===== config.mk =====
export PLATFORM = asap7
export DESIGN_NAME = frame_dma_writer_flat
export DESIGN_NICKNAME = d
export VERILOG_FILES = /design/src/rtl/frame_dma_writer_if.sv /design/src/rtl/frame_dma_writer.sv /design/src/flat_wrapper.sv
export SDC_FILE = /design/constraint.sdc
export NUM_CORES = 1
export LEC_CHECK = 0
export BUFFER_PORTS_ARGS = -buffer_cell BUFx3_ASAP7_75t_R
export CAP_MARGIN = 20
export CORE_UTILIZATION = 59
export CORNER = BC
export CTS_BUF_LIST = BUFx8_ASAP7_75t_R
export DETAILED_ROUTE_END_ITERATION = 10
export PLACE_DENSITY = 0.92
export RECOVER_POWER = 100
export SLEW_MARGIN = 10
export SYNTH_ARGS = -nofsm -noshare
export SYNTH_HDL_FRONTEND = slang
export SYNTH_SLANG_ARGS = --single-unit

===== constraint.sdc =====
# times in ps, capacitances in fF
create_clock -name clk -period 510 [get_ports clk]
set_clock_uncertainty 5 [all_clocks]
set_input_delay 51 -clock clk [delete_from_list [all_inputs] [get_ports clk]]
set_output_delay 51 -clock clk [all_outputs]
set_load 0.5 [all_outputs]

===== src/rtl/frame_dma_writer_if.sv =====
// frame_dma_writer_if: pixel input stream plus Avalon-MM write-master bus
// for frame_dma_writer. The master modport is the DMA's view. The slave
// modport is the view of the capture FIFO and fabric that surround it.
interface frame_dma_writer_if #(
    parameter int ADDR_W = 32,
    parameter int DATA_W = 16
);
    logic [ADDR_W-1:0]   avm_address;
    logic                avm_write;
    logic [DATA_W-1:0]   avm_writedata;
    logic [DATA_W/8-1:0] avm_byteenable;
    logic                avm_waitrequest;
    logic [DATA_W-1:0]   din;
    logic                din_valid;
    logic                din_ready;

    modport master (
        output avm_address,
        output avm_write,
        output avm_writedata,
        output avm_byteenable,
        input  avm_waitrequest,
        input  din,
        input  din_valid,
        output din_ready
    );

    modport slave (
        input  avm_address,
        input  avm_write,
        input  avm_writedata,
        input  avm_byteenable,
        output avm_waitrequest,
        output din,
        output din_valid,
        input  din_ready
    );
endinterface


===== src/rtl/frame_dma_writer.sv =====
// frame_dma_writer: Avalon-MM write master. It moves one frame of pixels from
// the capture FIFO into memory. Each pixel becomes one single-beat write at
// base_addr + i*(DATA_W/8). Software arms the block with start and polls
// busy/done. abort ends the frame early.
//
// Handshakes:
//   A pixel is consumed on a rising edge where din_valid && din_ready && !abort.
//   din_ready is high only in FILL. An abort in FILL therefore leaves the
//   presented pixel unconsumed, even though din_ready was high.
//   A write is accepted on a rising edge where avm_write && !avm_waitrequest.
//   While the write waits, address, data and byteenable stay frozen, and the
//   request is never withdrawn.
module frame_dma_writer #(
    parameter int ADDR_W       = 32,
    parameter int DATA_W       = 16,
    parameter int FRAME_PIXELS = 307200,
    parameter int CNT_W        = 19
) (
    input  logic               clk,
    input  logic               reset,
    input  logic               start,
    input  logic               abort,
    input  logic [ADDR_W-1:0]  base_addr,
    frame_dma_writer_if.master bus,
    output logic               busy,
    output logic               done,
    output logic               aborted,
    output logic [CNT_W-1:0]   pixels_written,
    output logic [1:0]         state_dbg
);
    typedef enum logic [1:0] {
        IDLE   = 2'd0,
        FILL   = 2'd1,
        WRITE  = 2'd2,
        FINISH = 2'd3
    } state_t;

    localparam logic [ADDR_W-1:0] ADDR_STEP = ADDR_W'(DATA_W / 8);
    localparam logic [CNT_W-1:0]  LAST_IDX  = CNT_W'(FRAME_PIXELS - 1);

    state_t              state;
    state_t              state_next;
    logic [ADDR_W-1:0]   addr_q;
    logic [DATA_W-1:0]   wdata_q;
    logic [CNT_W-1:0]    count_q;
    logic                abort_flag;
    logic                aborted_q;
    logic                start_ok;
    logic                wr_accept;
    logic                abort_end;

    assign start_ok  = (state == IDLE) && start && !abort;
    assign wr_accept = (state == WRITE) && !bus.avm_waitrequest;
    // The frame ends by abort either in FILL, where nothing is pending, or at
    // the acceptance of the write that was in flight when abort arrived.
    assign abort_end = ((state == FILL) && abort) ||
                       (wr_accept && (abort_flag || abort));

    // State register.
    always_ff @(posedge clk or posedge reset) begin
        if (reset) begin
            state <= IDLE;
        end else begin
            state <= state_next;
        end
    end

    // Next-state decode and state-derived outputs.
    always_comb begin
        state_next    = state;
        busy          = 1'b0;
        done          = 1'b0;
        bus.din_ready = 1'b0;
        bus.avm_write = 1'b0;
        unique case (state)
            IDLE: begin
                if (start_ok) state_next = FILL;
            end
            FILL: begin
                busy          = 1'b1;
                bus.din_ready = 1'b1;
                if (abort)              state_next = IDLE;
                else if (bus.din_valid) state_next = WRITE;
            end
            WRITE: begin
                busy          = 1'b1;
                bus.avm_write = 1'b1;
                if (wr_accept) begin
                    if (abort_flag || abort)    state_next = IDLE;
                    else if (count_q == LAST_IDX) state_next = FINISH;
                    else                          state_next = FILL;
                end
            end
            FINISH: begin
                done       = 1'b1;
                state_next = IDLE;
            end
            default: state_next = IDLE;
        endcase
    end

    // Address, data, pixel count and the abort bookkeeping.
    always_ff @(posedge clk or posedge reset) begin
        if (reset) begin
            addr_q     <= '0;
            wdata_q    <= '0;
            count_q    <= '0;
            abort_flag <= 1'b0;
            aborted_q  <= 1'b0;
        end else begin
            aborted_q <= abort_end;
            if (start_ok) begin
                addr_q     <= base_addr;
                count_q    <= '0;
                abort_flag <= 1'b0;
            end
            if ((state == FILL) && bus.din_valid && !abort) begin
                wdata_q <= bus.din;
            end
            if ((state == WRITE) && abort) begin
                abort_flag <= 1'b1;
            end
            if (wr_accept) begin
                addr_q  <= addr_q + ADDR_STEP;
                count_q <= count_q + CNT_W'(1);
            end
        end
    end

    assign bus.avm_address    = addr_q;
    assign bus.avm_writedata  = wdata_q;
    assign bus.avm_byteenable = '1;
    assign aborted            = aborted_q;
    assign pixels_written     = count_q;
    assign state_dbg          = state;
endmodule

===== src/flat_wrapper.sv =====
// flat-port wrapper written by rule: the top's interface ports become plain ports
module frame_dma_writer_flat 
#(
    parameter int ADDR_W       = 32,
    parameter int DATA_W       = 16,
    parameter int FRAME_PIXELS = 307200,
    parameter int CNT_W        = 19
)
  (clk, reset, start, abort, base_addr, busy, done, aborted, pixels_written, state_dbg, bus_avm_address, bus_avm_write, bus_avm_writedata, bus_avm_byteenable, bus_avm_waitrequest, bus_din, bus_din_valid, bus_din_ready);
  frame_dma_writer_if #(.ADDR_W(ADDR_W), .DATA_W(DATA_W)) bus_i ();
  input  logic clk;
  input  logic reset;
  input  logic start;
  input  logic abort;
  input  logic [ADDR_W-1:0] base_addr;
  output logic busy;
  output logic done;
  output logic aborted;
  output logic [CNT_W-1:0] pixels_written;
  output logic [1:0] state_dbg;
  output wire logic [$bits(bus_i.avm_address)-1:0] bus_avm_address;
  output wire logic [$bits(bus_i.avm_write)-1:0] bus_avm_write;
  output wire logic [$bits(bus_i.avm_writedata)-1:0] bus_avm_writedata;
  output wire logic [$bits(bus_i.avm_byteenable)-1:0] bus_avm_byteenable;
  input wire logic [$bits(bus_i.avm_waitrequest)-1:0] bus_avm_waitrequest;
  input wire logic [$bits(bus_i.din)-1:0] bus_din;
  input wire logic [$bits(bus_i.din_valid)-1:0] bus_din_valid;
  output wire logic [$bits(bus_i.din_ready)-1:0] bus_din_ready;
  assign bus_avm_address = bus_i.avm_address;
  assign bus_avm_write = bus_i.avm_write;
  assign bus_avm_writedata = bus_i.avm_writedata;
  assign bus_avm_byteenable = bus_i.avm_byteenable;
  assign bus_i.avm_waitrequest = bus_avm_waitrequest;
  assign bus_i.din = bus_din;
  assign bus_i.din_valid = bus_din_valid;
  assign bus_din_ready = bus_i.din_ready;
  frame_dma_writer #(.ADDR_W(ADDR_W), .DATA_W(DATA_W), .FRAME_PIXELS(FRAME_PIXELS), .CNT_W(CNT_W)) u_core (.clk(clk), .reset(reset), .start(start), .abort(abort), .base_addr(base_addr), .bus(bus_i), .busy(busy), .done(done), .aborted(aborted), .pixels_written(pixels_written), .state_dbg(state_dbg));
endmodule

==> results by group, run 1 <==
Floorplan
  – I/O pin cnt: between 100 and 150
  – Die width: 12.1 µm
  – Cell Rows: 37
  – Core Region: roughly 100 µm²
  – Initial Util: 0.599
  – Die footprint: around 150 µm²
  – Die Span Y: ~12 µm

Worst setup path
  – Required @ worst endpoint: between 500 and 600 ps
  – CP endpoint kind: register
  – Max incr delay on CP: between 80 and 90 ps
  – CP cell instances: INVx1 -> OR4x1 -> AND2x2 -> AO22x1 -> OR3x1
  – Crit-path slowest cell: OR4x1
  – CP max FO: 30
  – Crit path arrival time: 325 ps
  – Worst setup SP type: register
  – Crit Path Class: reg -> reg

Pwr
  – Sequential Power Share: 0.399
  – Power Density: 9200 mW/mm²
  – Final total power: ~0.7 mW
  – Pleak: between 30 and 40 nW
  – Sw Pwr: 0.219 mW
  – Power share of the clock group: 0.264
  – Combinational power share: 0.338
  – Worst IR drop on VDD: approximately 3.3 mV
  – Sw Share: 0.314
  – Internal power: between 0.4 and 0.5 mW

Logic synthesis
  – Synth Area per Inst: about 0.13 µm²
  – Syn Inst Count: between 400 and 500
  – Largest cells by area after synthesis: DFFASRHQNx1 (45%), AO21x1 (9.9%), INVx1 (6.3%), OA211x2 (3.7%), OR4x1 (3.2%)
  – Ys flop type: DFFASRHQNx1
  – Ys Warns: 1
  – Register area share after synthesis: 0.448
  – Count leader, synth: INVx1
  – Synth Cell Area: 60.1 µm²
  – Ys async rst share: 1.00
  – Yosys reg bits: 71
  – Yosys top cell by area: DFFASRHQNx1
  – Commonest cells in the netlist: INVx1 (86), DFFASRHQNx1 (71), AO21x1 (68)
  – Post-synth cell types: 31
  – Yosys top cell area share: 0.448

Clock tree
  – Clock tree sinks: a little over 70
  – Worst-Skew Late Latency: approximately 40 ps
  – Clock transition at path regs: ~12 ps
  – Post-CTS sizing: 0
  – H-tree depth: 3
  – Cts hold-fix bufs: 0
  – CTS Root Cell: BUFx8
  – Buffer levels on the longest clock path: 2
  – CTS tree: done
  – Post-CTS Setup Inserts: 0
  – CTS buffer count: 9

Global routing
  – GRT Total Usage: 0.115
  – First-pass GRT wire length: about 2200 µm
  – Global route overflow: 0
  – Vias in the first global route: around 4.7k
  – Largest net degree at the start of global routing: 72

Routing
  – ANT nets after route: 0
  – M4 Wirelength: 200 µm
  – Via count: between 5k and 6k
  – WL M3: around 690 µm
  – Drt first-iter violations: ~150
  – DRT Wirelength: approximately 1400 µm
  – Drt first pass iters: 4
  – Post-route DRC: 0
  – Vias/cell: approximately 7.2
  – Routed len/inst: roughly 1.9 µm
  – M2 Routed Length: approximately 430 µm

STA
  – Final Critical Period: between 200 and 300 ps
  – Slew HR: -0.453
  – Slew Viols, Final: just over 70
  – Final period util: 0.577
  – Worst slew pin tran: roughly 460 ps
  – Count of final hold-check violations: 0
  – # setup viols final: 0
  – F_max: approximately 3400 MHz
  – Final setup TNS: 0 ps
  – Post-route setup slack: about 220 ps
  – RSZ-0062 raised after global routing: no

Layout
  – Area Overhead vs Synth: 26.0%
  – FILL cells: 540
  – Ratio of cells with drive above 1 in the final layout: 0.321
  – Layout net count: 697
  – Non-Filler Instances: between 700 and 800
  – ANT cells: 0

Flow run
  – Max Cap Viol: 1

Outcome
  – Status: finished with violations
  – Violated checks: capacitance limit, slew limit

Placement
  – # placed instances: 706
  – Number of port buffers: between 100 and 150
  – Dpl hpwl: 1040 µm
  – Final GP Congestion: ~0.58
  – Pre-CTS setup slack: 232 ps

Min path
  – Hold crit path type: in -> reg
==> worst max-delay path, delay by kind of cell (launching register included) <==
family / cells / cell delay [ps]
compound gates: 1 / 29
buf+inv: 1 / 29
flops: 1 / 61
simple gates: 3 / 159
==> flip-flops by register name, indices dropped and copies added (netlist names) <==
name,count
u_core.bus.avm_address,32
u_core.pixels_written,19
u_core.bus.avm_writedata,16
u_core.state_dbg,2
u_core.abort_flag,1
u_core.aborted,1
==> power groups by stage <==
stage	logic (mW)	registers, mW	clock network (mW)
2_1_floorplan	0.159	0.273	0
3_3_place_gp	0.252	0.279	0
3_5_place_dp	0.255	0.280	0
4_1_cts	0.256	0.277	0.185
5_1_grt	0.248	0.280	0.192
6_report	0.235	0.278	0.184
==> through the flow <==
stage / area (µm²) / hold slack (ps) / utilization
2_1_floorplan: 63.2 / 41.2 / -
3_3_place_gp: 74.5 / 41.9 / 0.743
3_5_place_dp: 74.5 / 42.9 / 0.743
4_1_cts: 76.9 / 18.3 / 0.766
5_1_grt: 75.7 / 16.7 / 0.755
6_report: 75.7 / 18.6 / 0.755
==> logic make-up (layout without fill, tap and decap cells) <==
family	Yosys count	count (layout)	synth area share
other cells	1	73	0.000728
xor+xnor	1	1	0.00267
compound gates	137	137	0.236
flops	71	71	0.448
buf+inv	114	231	0.0980
simple gates	135	135	0.215
==> path summary, 6_finish.rpt <==
kind | startpoint | end | slack (ps) | cells after the start
max | u_core.state_dbg[0]$_DFFE_PP0P_ | u_core.bus.avm_address[19]$_DFFE_PP0P_ | 215 | 5
min | bus_din[5] | u_core.bus.avm_writedata[5]$_DFFE_PP0P_ | 19 | 2
max reg2reg | u_core.state_dbg[0]$_DFFE_PP0P_ | u_core.bus.avm_address[19]$_DFFE_PP0P_ | 215 | 5
min reg2reg | u_core.pixels_written[18]$_DFFE_PP0P_ | u_core.pixels_written[18]$_DFFE_PP0P_ | 43 | 1
min in group asynchronous | reset | u_core.bus.avm_address[23]$_DFFE_PP0P_ | 105 | 2
max in group asynchronous | reset | u_core.bus.avm_address[31]$_DFFE_PP0P_ | 304 | 2
==> routing by layer <==
metal | GRT usage | part of all wire
M7 | 0 | 0
M5 | 0.0400 | 0.046
M4 | 0.0457 | 0.14
M6 | 0 | 0
M2 | 0.248 | 0.31
M3 | 0.231 | 0.50
==> cells in the final DEF (no fill, tap or decap), drive strengths merged <==
cell	Yosys	final
NOR3	4	4
DFFASRHQN	71	71
AND5	5	5
AO21	69	69
OR3	23	23
NAND2	6	6
AND2	12	12
AO32	12	12
INV	88	92
XNOR2	1	1
BUF	26	139
OR4	20	20
OAI21	5	5
AO221	5	5
OA21	18	18
AND3	15	15
AND4	9	9
AOI221	2	2
OR5	7	7
OA211	19	19
AO22	6	6
OR2	12	12
NOR2	22	22
OA222	1	1
TIEHI	1	73
==> final cells by class <==
class                   count  area, µm²  share of cell area
clock buffers              12       2.10              0.0277
clock inverters             4      0.233             0.00308
inverters                  88       3.85              0.0508
multi-input cells         273       27.3               0.360
flip-flops and latches     71       26.9               0.355
well taps                  74       2.16              0.0285
tie cells                  73       3.19              0.0422
repair buffers            127       10.0               0.133
Note: power is estimated with default switching activity, not from simulation.
==> run 2, diff against run 1 <==
Settings changed: CORE_UTILIZATION 59 to 50, PLACE_DENSITY 0.92 to 0.83.
Clock period 510 ps to 256 ps, I/O delays scaled along.
==> results by group, run 2 (synthesis results as in run 1) <==
Pwr
  – Final total power: 1.41 mW (was 0.697 mW)
  – Sw Share: 0.324 (was 0.314)
  – Power Density: 17,700 mW/mm² (was 9200 mW/mm²)
  – Pleak: 39.4 nW (was 36.3 nW)
  – Sequential Power Share: 0.387 (was 0.399)
  – Internal power: 0.951 mW (was 0.477 mW)
  – Worst IR drop on VDD: 8.45 mV (was 3.29 mV)
  – Sw Pwr: 0.456 mW (was 0.219 mW)
  – Power share of the clock group: 0.259 (was 0.264)
  – Combinational power share: 0.354 (was 0.338)

Layout
  – Layout net count: 740 (was 697)
  – Commonest non-fill, non-tap cells in the layout: BUFx2 (104), INVx1 (87), TIEHIx1 (73) (was INVx1 (89), TIEHIx1 (73), BUFx2 (73))
  – Area Overhead vs Synth: 32.0% (was 26.0%)
  – Largest register FFs: 32 (unchanged)
  – Ratio of cells with drive above 1 in the final layout: 0.365 (was 0.321)
  – Commonest non-fill, non-tap cell in the layout: BUFx2 (was INVx1)
  – ANT cells: 0 (unchanged)

Worst setup path
  – Worst setup SP type: register (unchanged)
  – Crit Path Class: reg -> reg (unchanged)
  – Crit-path leading delay family: simple AND/OR/NAND/NOR gates (unchanged)
  – Setup crit start: u_core.pixels_written[1]$_DFFE_PP0P_ (was u_core.state_dbg[0]$_DFFE_PP0P_)
  – Crit-path slowest cell: DFFASRHQNx1 (was OR4x1)
  – Required @ worst endpoint: 287 ps (was 540 ps)
  – CP cell instances: OR4x1 -> OR5x1 -> BUFx2 -> OR3x2 -> OA211x2 -> AO21x1 (was INVx1 -> OR4x1 -> AND2x2 -> AO22x1 -> OR3x1)
  – Crit path arrival time: 270 ps (was 325 ps)
  – CP max FO: 6 (was 30)
  – Max incr delay on CP: 53 ps (was 83 ps)
  – CP Buf/Inv Count: 1 (unchanged)
  – CP endpoint kind: register (unchanged)
  – Launching point of the worst reg2reg path: u_core.pixels_written[1]$_DFFE_PP0P_ (was u_core.state_dbg[0]$_DFFE_PP0P_)

Global routing
  – First-pass GRT wire length: 2370 µm (was 2220 µm)
  – M3 Usage GRT: 0.222 (was 0.231)
  – GR Util M4: 0.0459 (was 0.0457)
  – Vias in the first global route: 5,123 (was 4,705)
  – GRT busiest layer: M2 (unchanged)
  – Global route overflow: 0 (unchanged)
  – Largest net degree at the start of global routing: 72 (unchanged)
  – GRT Total Usage: 0.109 (was 0.115)
  – M2 Use GR: 0.226 (was 0.248)

Floorplan
  – Die width: 13.0 µm (was 12.1 µm)
  – Cell Rows: 40 (was 37)
  – Die footprint: 168 µm² (was 146 µm²)
  – I/O pin cnt: 130 (unchanged)
  – Die Span Y: 13.0 µm (was 12.1 µm)
  – Initial Util: 0.510 (was 0.599)
  – Core Region: 118 µm² (was 100 µm²)

Clock tree
  – Worst-Skew Late Latency: 41 ps (was 40 ps)
  – CTS buffer count: 9 (unchanged)
  – Buffer levels on the longest clock path: 2 (unchanged)
  – Clock transition at path regs: 12 ps (about the same)
  – Cts hold-fix bufs: 26 (was 0)
  – CTS Root Cell: BUFx8 (unchanged)
  – Post-CTS sizing: 0 (unchanged)
  – H-tree depth: 3 (unchanged)
  – CTS tree: done (unchanged)
  – Post-CTS Setup Inserts: 0 (unchanged)
  – Clock tree sinks: 71 (unchanged)

STA
  – Final setup TNS: 0 ps (unchanged)
  – RSZ-0062 raised after global routing: no (unchanged)
  – # setup viols final: 0 (unchanged)
  – Post-route setup slack: 17.2 ps (was 215 ps)
  – Final Critical Period: 239 ps (was 295 ps)
  – Worst slew pin tran: 243 ps (was 465 ps)
  – Slew Viols, Final: 0 (was 72)
  – Final period util: 0.933 (was 0.577)
  – Count of final hold-check violations: 0 (unchanged)
  – Slew HR: 0.239 (was -0.453)
  – F_max: 4190 MHz (was 3400 MHz)
  – Hold slack final: 2.72 ps (was 18.6 ps)

Outcome
  – Status: completed (was finished with violations)

Routing
  – Post-route DRC: 0 (unchanged)
  – ANT nets after route: 0 (unchanged)
  – Drt first-iter violations: 156 (was 151)
  – Via count: 5,374 (was 5,176)
  – Drt first pass iters: 4 (unchanged)
  – Vias/cell: 6.97 (was 7.17)
  – Routed len/inst: 1.94 µm (was 1.91 µm)
  – DRT Wirelength: 1500 µm (was 1380 µm)

Placement
  – Dpl hpwl: 1100 µm (was 1040 µm)
  – Number of port buffers: 127 (unchanged)
  – Final GP Congestion: 0.608 (was 0.577)
  – Pre-CTS setup slack: 22.6 ps (was 232 ps)

Min path
  – Hold Crit Start: base_addr[0] (was bus_din[5])
  – Hold crit path type: in -> reg (unchanged)

Flow run
  – Max Cap Viol: 0 (was 1)
## run 2: changes by cell type in the layout (fill, tap and decap cells not counted), sizes merged
cell  change
BUF      +42
INV       +1
## run 2: worst register-to-register path, stage delays in order, from the launching register on
cell and delay, ps:
DFFASRHQNx1 53, OR4x1 39, OR5x1 43, BUFx2 24, OR3x2 31, OA211x2 24
AO21x1 16
## run 2: final cells by class
class	instances	area, µm²
clock buffers	11	1.92
tie cells	73	3.19
flip-flops and latches	71	26.9
clock inverters	5	0.379
inverters	88	3.86
multi-input cells	273	27.2
repair buffers	170	13.5
well taps	80	2.33
fillers	630	38.5
## run 2: power by group through the flow
stage          clock network [mW]  logic (mW)  registers [mW]
2_1_floorplan                   0       0.316           0.544
3_5_place_dp                    0       0.528           0.551
5_1_grt                     0.381       0.524           0.552
4_1_cts                     0.366       0.539           0.544
6_report                    0.365       0.498           0.545
3_3_place_gp                    0       0.522           0.549
## run 2: per-stage QoR
step,utilization,area (µm²),instances
floorplan,-,63.2,531
global placement,0.647,76.3,728
detailed placement,0.647,76.3,728
CTS,0.683,80.5,770
global route,0.673,79.3,771
finish,0.673,79.3,771
## run 2: worst paths after layout
check	slack [ps]	cells after the start	endpoint
worst max-delay path	17	6	u_core.pixels_written[9]$_DFFE_PP0P_
worst min-delay path	3	3	u_core.bus.avm_address[0]$_DFFE_PP0P_
worst max register to register	17	6	u_core.pixels_written[9]$_DFFE_PP0P_
worst min register to register	44	2	u_core.bus.avm_address[0]$_DFFE_PP0P_
max in group asynchronous	142	4	u_core.pixels_written[18]$_DFFE_PP0P_
min in group asynchronous	56	4	u_core.bus.avm_address[25]$_DFFE_PP0P_
## run 2: metal layers
metal | up-vias | routed length, µm | part of all wire
M7 | - | 0 | 0
M6 | 0 | 0 | 0
M5 | 0 | 70 | 0.047
M4 | 84 | 225 | 0.15
M3 | 462 | 727 | 0.49
M2 | 2843 | 475 | 0.32
M1 | 1985 | - | -
==> run 3, diff against run 2 <==
Settings changed: CAP_MARGIN 20 to 10, CORE_ASPECT_RATIO set to 0.6.
==> results by group, run 3 (synthesis results as in run 1) <==
Worst setup path
  – Most used cell, CP: AND3x1
  – Critical R2R Capture: u_core.bus.avm_address[12]$_DFFE_PP0P_ (was u_core.pixels_written[9]$_DFFE_PP0P_)
  – Required @ worst endpoint: 277 ps (was 287 ps)
  – Crit path arrival time: 261 ps (was 270 ps)
  – CP endpoint kind: register (unchanged)
  – CP cell instances: INVx1 -> AND3x1 -> BUFx2 -> AND3x1 -> AO32x1 -> AO21x1 (was OR4x1 -> OR5x1 -> BUFx2 -> OR3x2 -> OA211x2 -> AO21x1)
  – Worst setup SP type: register (unchanged)
  – CP max FO: 29 (was 6)
  – Reg2reg setup slack: 16 ps (was 17 ps)
  – Crit-path slowest cell: DFFASRHQNx1 (unchanged)
  – Reg2Reg Depth: 6 (unchanged)
  – Launching point of the worst reg2reg path: u_core.state_dbg[1]$_DFFE_PP0P_ (was u_core.pixels_written[1]$_DFFE_PP0P_)
  – Max incr delay on CP: 60 ps (was 53 ps)
  – Crit Path Class: reg -> reg (unchanged)

Clock tree
  – Cts hold-fix bufs: 26 (unchanged)
  – Clock tree sinks: 71 (unchanged)
  – H-tree depth: 3 (unchanged)
  – Clock transition at path regs: 12 ps (about the same)
  – Worst-Skew Late Latency: 41 ps (about the same)
  – Post-CTS sizing: 0 (unchanged)
  – CTS buffer count: 9 (unchanged)
  – Buffer levels on the longest clock path: 2 (unchanged)
  – CTS Root Cell: BUFx8 (unchanged)
  – Post-CTS Setup Inserts: 0 (unchanged)
  – CTS tree: done (unchanged)

Pwr
  – Sw Pwr: 0.449 mW (was 0.456 mW)
  – Sequential Power Share: 0.400 (was 0.387)
  – Power Density: 17,600 mW/mm² (was 17,700 mW/mm²)
  – Worst IR drop on VDD: 5.60 mV (was 8.45 mV)
  – Sw Share: 0.326 (was 0.324)
  – Combinational power share: 0.360 (was 0.354)
  – Pleak: 38.3 nW (was 39.4 nW)
  – Power share of the clock group: 0.240 (was 0.259)
  – Internal power: 0.926 mW (was 0.951 mW)
  – Final total power: 1.37 mW (was 1.41 mW)

Layout
  – Layout net count: 737 (was 740)
  – Largest register FFs: 32 (unchanged)
  – Area Overhead vs Synth: 29.9% (was 32.0%)
  – Fin area: 78.0 µm² (was 79.3 µm²)
  – Commonest non-fill, non-tap cells in the layout: BUFx2 (107), INVx1 (92), TIEHIx1 (73) (was BUFx2 (104), INVx1 (87), TIEHIx1 (73))
  – Commonest non-fill, non-tap cell in the layout: BUFx2 (unchanged)
  – Non-Filler Instances: 749 (was 771)
  – Ratio of cells with drive above 1 in the final layout: 0.355 (was 0.365)
  – ANT cells: 0 (unchanged)

Routing
  – Vias/cell: 7.39 (was 6.97)
  – Drt first-iter violations: 234 (was 156)
  – M2 Routed Length: 548 µm (was 475 µm)
  – ANT nets after route: 0 (unchanged)
  – WL M3: 694 µm (was 727 µm)
  – Post-route DRC: 0 (unchanged)
  – Routed len/inst: 2.08 µm (was 1.94 µm)
  – DRT Wirelength: 1560 µm (was 1500 µm)
  – Drt first pass iters: 3 (was 4)
  – M4 Wirelength: 264 µm (was 225 µm)
  – Via count: 5,534 (was 5,374)

Min path
  – Hold crit path type: in -> reg (unchanged)
  – Worst hold endpoint: u_core.bus.avm_address[15]$_DFFE_PP0P_ (was u_core.bus.avm_address[0]$_DFFE_PP0P_)
  – Hold Crit Depth: 3 (unchanged)
  – Hold Crit Start: base_addr[15] (was base_addr[0])

Floorplan
  – Cell Rows: 31 (was 40)
  – Die Span Y: 10.5 µm (was 13.0 µm)
  – Die width: 16.2 µm (was 13.0 µm)
  – Core Region: 118 µm² (about the same)
  – Die footprint: 169 µm² (was 168 µm²)
  – Initial Util: 0.509 (was 0.510)
  – I/O pin cnt: 130 (unchanged)

STA
  – Final period util: 0.937 (was 0.933)
  – # setup viols final: 0 (unchanged)
  – Post-route setup slack: 16.1 ps (was 17.2 ps)
  – F_max: 4170 MHz (was 4190 MHz)
  – Count of final hold-check violations: 0 (unchanged)
  – Slew Viols, Final: 0 (unchanged)
  – RSZ-0062 raised after global routing: no (unchanged)
  – Worst slew pin tran: 201 ps (was 243 ps)
  – Slew HR: 0.372 (was 0.239)
  – Final setup TNS: 0 ps (unchanged)
  – Final Critical Period: 240 ps (was 239 ps)

Placement
  – Placed Instance Area: 75.5 µm² (was 76.3 µm²)
  – Number of port buffers: 127 (unchanged)
  – Pre-CTS setup slack: 26.4 ps (was 22.6 ps)
  – Final GP Congestion: 0.628 (was 0.608)
  – # placed instances: 708 (was 728)
  – Dpl hpwl: 1170 µm (was 1100 µm)

Global routing
  – Vias in the first global route: 4,947 (was 5,123)
  – Largest net degree at the start of global routing: 41 (was 72)
  – GRT Total Usage: 0.111 (was 0.109)
  – Global route overflow: 0 (unchanged)
  – First-pass GRT wire length: 2470 µm (was 2370 µm)

Flow run
  – Max Cap Viol: 0 (unchanged)

Outcome
  – Status: completed (unchanged)
## run 3: cell types whose count changed in the layout (fill, tap and decap cells not counted), moves of 2 or more
cell and delta:
BUFx6f -2, INVx2 -2, INVx1 +5, BUFx3 -4, BUFx2 +3
## run 3: routing by layer
| metal | part of all wire | global-route usage |
|---|---|---|
| M7 | 0 | 0 |
| M6 | 0 | 0 |
| M5 | 0.034 | 0.0256 |
| M4 | 0.17 | 0.0461 |
| M3 | 0.44 | 0.203 |
| M2 | 0.35 | 0.269 |
## run 3: per-stage QoR
stage	util	hold slack [ps]
floorplan	-	23.5
global placement	0.640	34.7
detailed placement	0.640	34.7
CTS	0.672	1.85
global route	0.662	2.37
finish	0.662	2.56
## run 3: area by class of cell
type | count | area, µm²
Clock buffer | 10 | 1.75
Clock inverter | 5 | 0.233
Fill cell | 647 | 39.9
Inverter | 88 | 3.85
Multi-Input combinational cell | 273 | 27.3
Sequential cell | 71 | 26.9
Tap cell | 62 | 1.81
Tie cell | 73 | 3.19
Timing Repair Buffer | 167 | 13.0
## run 3: how the worst max path moves through the flow
stage,from,end,cells after the start
after floorplan,u_core.pixels_written[0]$_DFFE_PP0P_,u_core.pixels_written[18]$_DFFE_PP0P_,6
after global placement,u_core.pixels_written[0]$_DFFE_PP0P_,u_core.pixels_written[9]$_DFFE_PP0P_,6
after detailed placement,u_core.pixels_written[0]$_DFFE_PP0P_,u_core.pixels_written[9]$_DFFE_PP0P_,6
after CTS,u_core.pixels_written[0]$_DFFE_PP0P_,u_core.pixels_written[9]$_DFFE_PP0P_,6
after global routing,u_core.state_dbg[1]$_DFFE_PP0P_,u_core.bus.avm_address[12]$_DFFE_PP0P_,6
final,u_core.state_dbg[1]$_DFFE_PP0P_,u_core.bus.avm_address[12]$_DFFE_PP0P_,6
## run 3: worst max-delay path, delay by kind of cell (launching register included)
kind                   cells  cell delay, ps
buffers and inverters      2              70
flip-flops                 1              60
AND/OR/NAND/NOR            2              55
AO/OA/AOI/OAI              2              30
## run 3: power by group through the flow
stage	registers (mW)	logic, mW	clock network [mW]
after floorplan	0.544	0.316	0
after global placement	0.552	0.518	0
after detailed placement	0.555	0.525	0
after CTS	0.548	0.536	0.330
after global routing	0.554	0.518	0.342
final	0.549	0.495	0.330
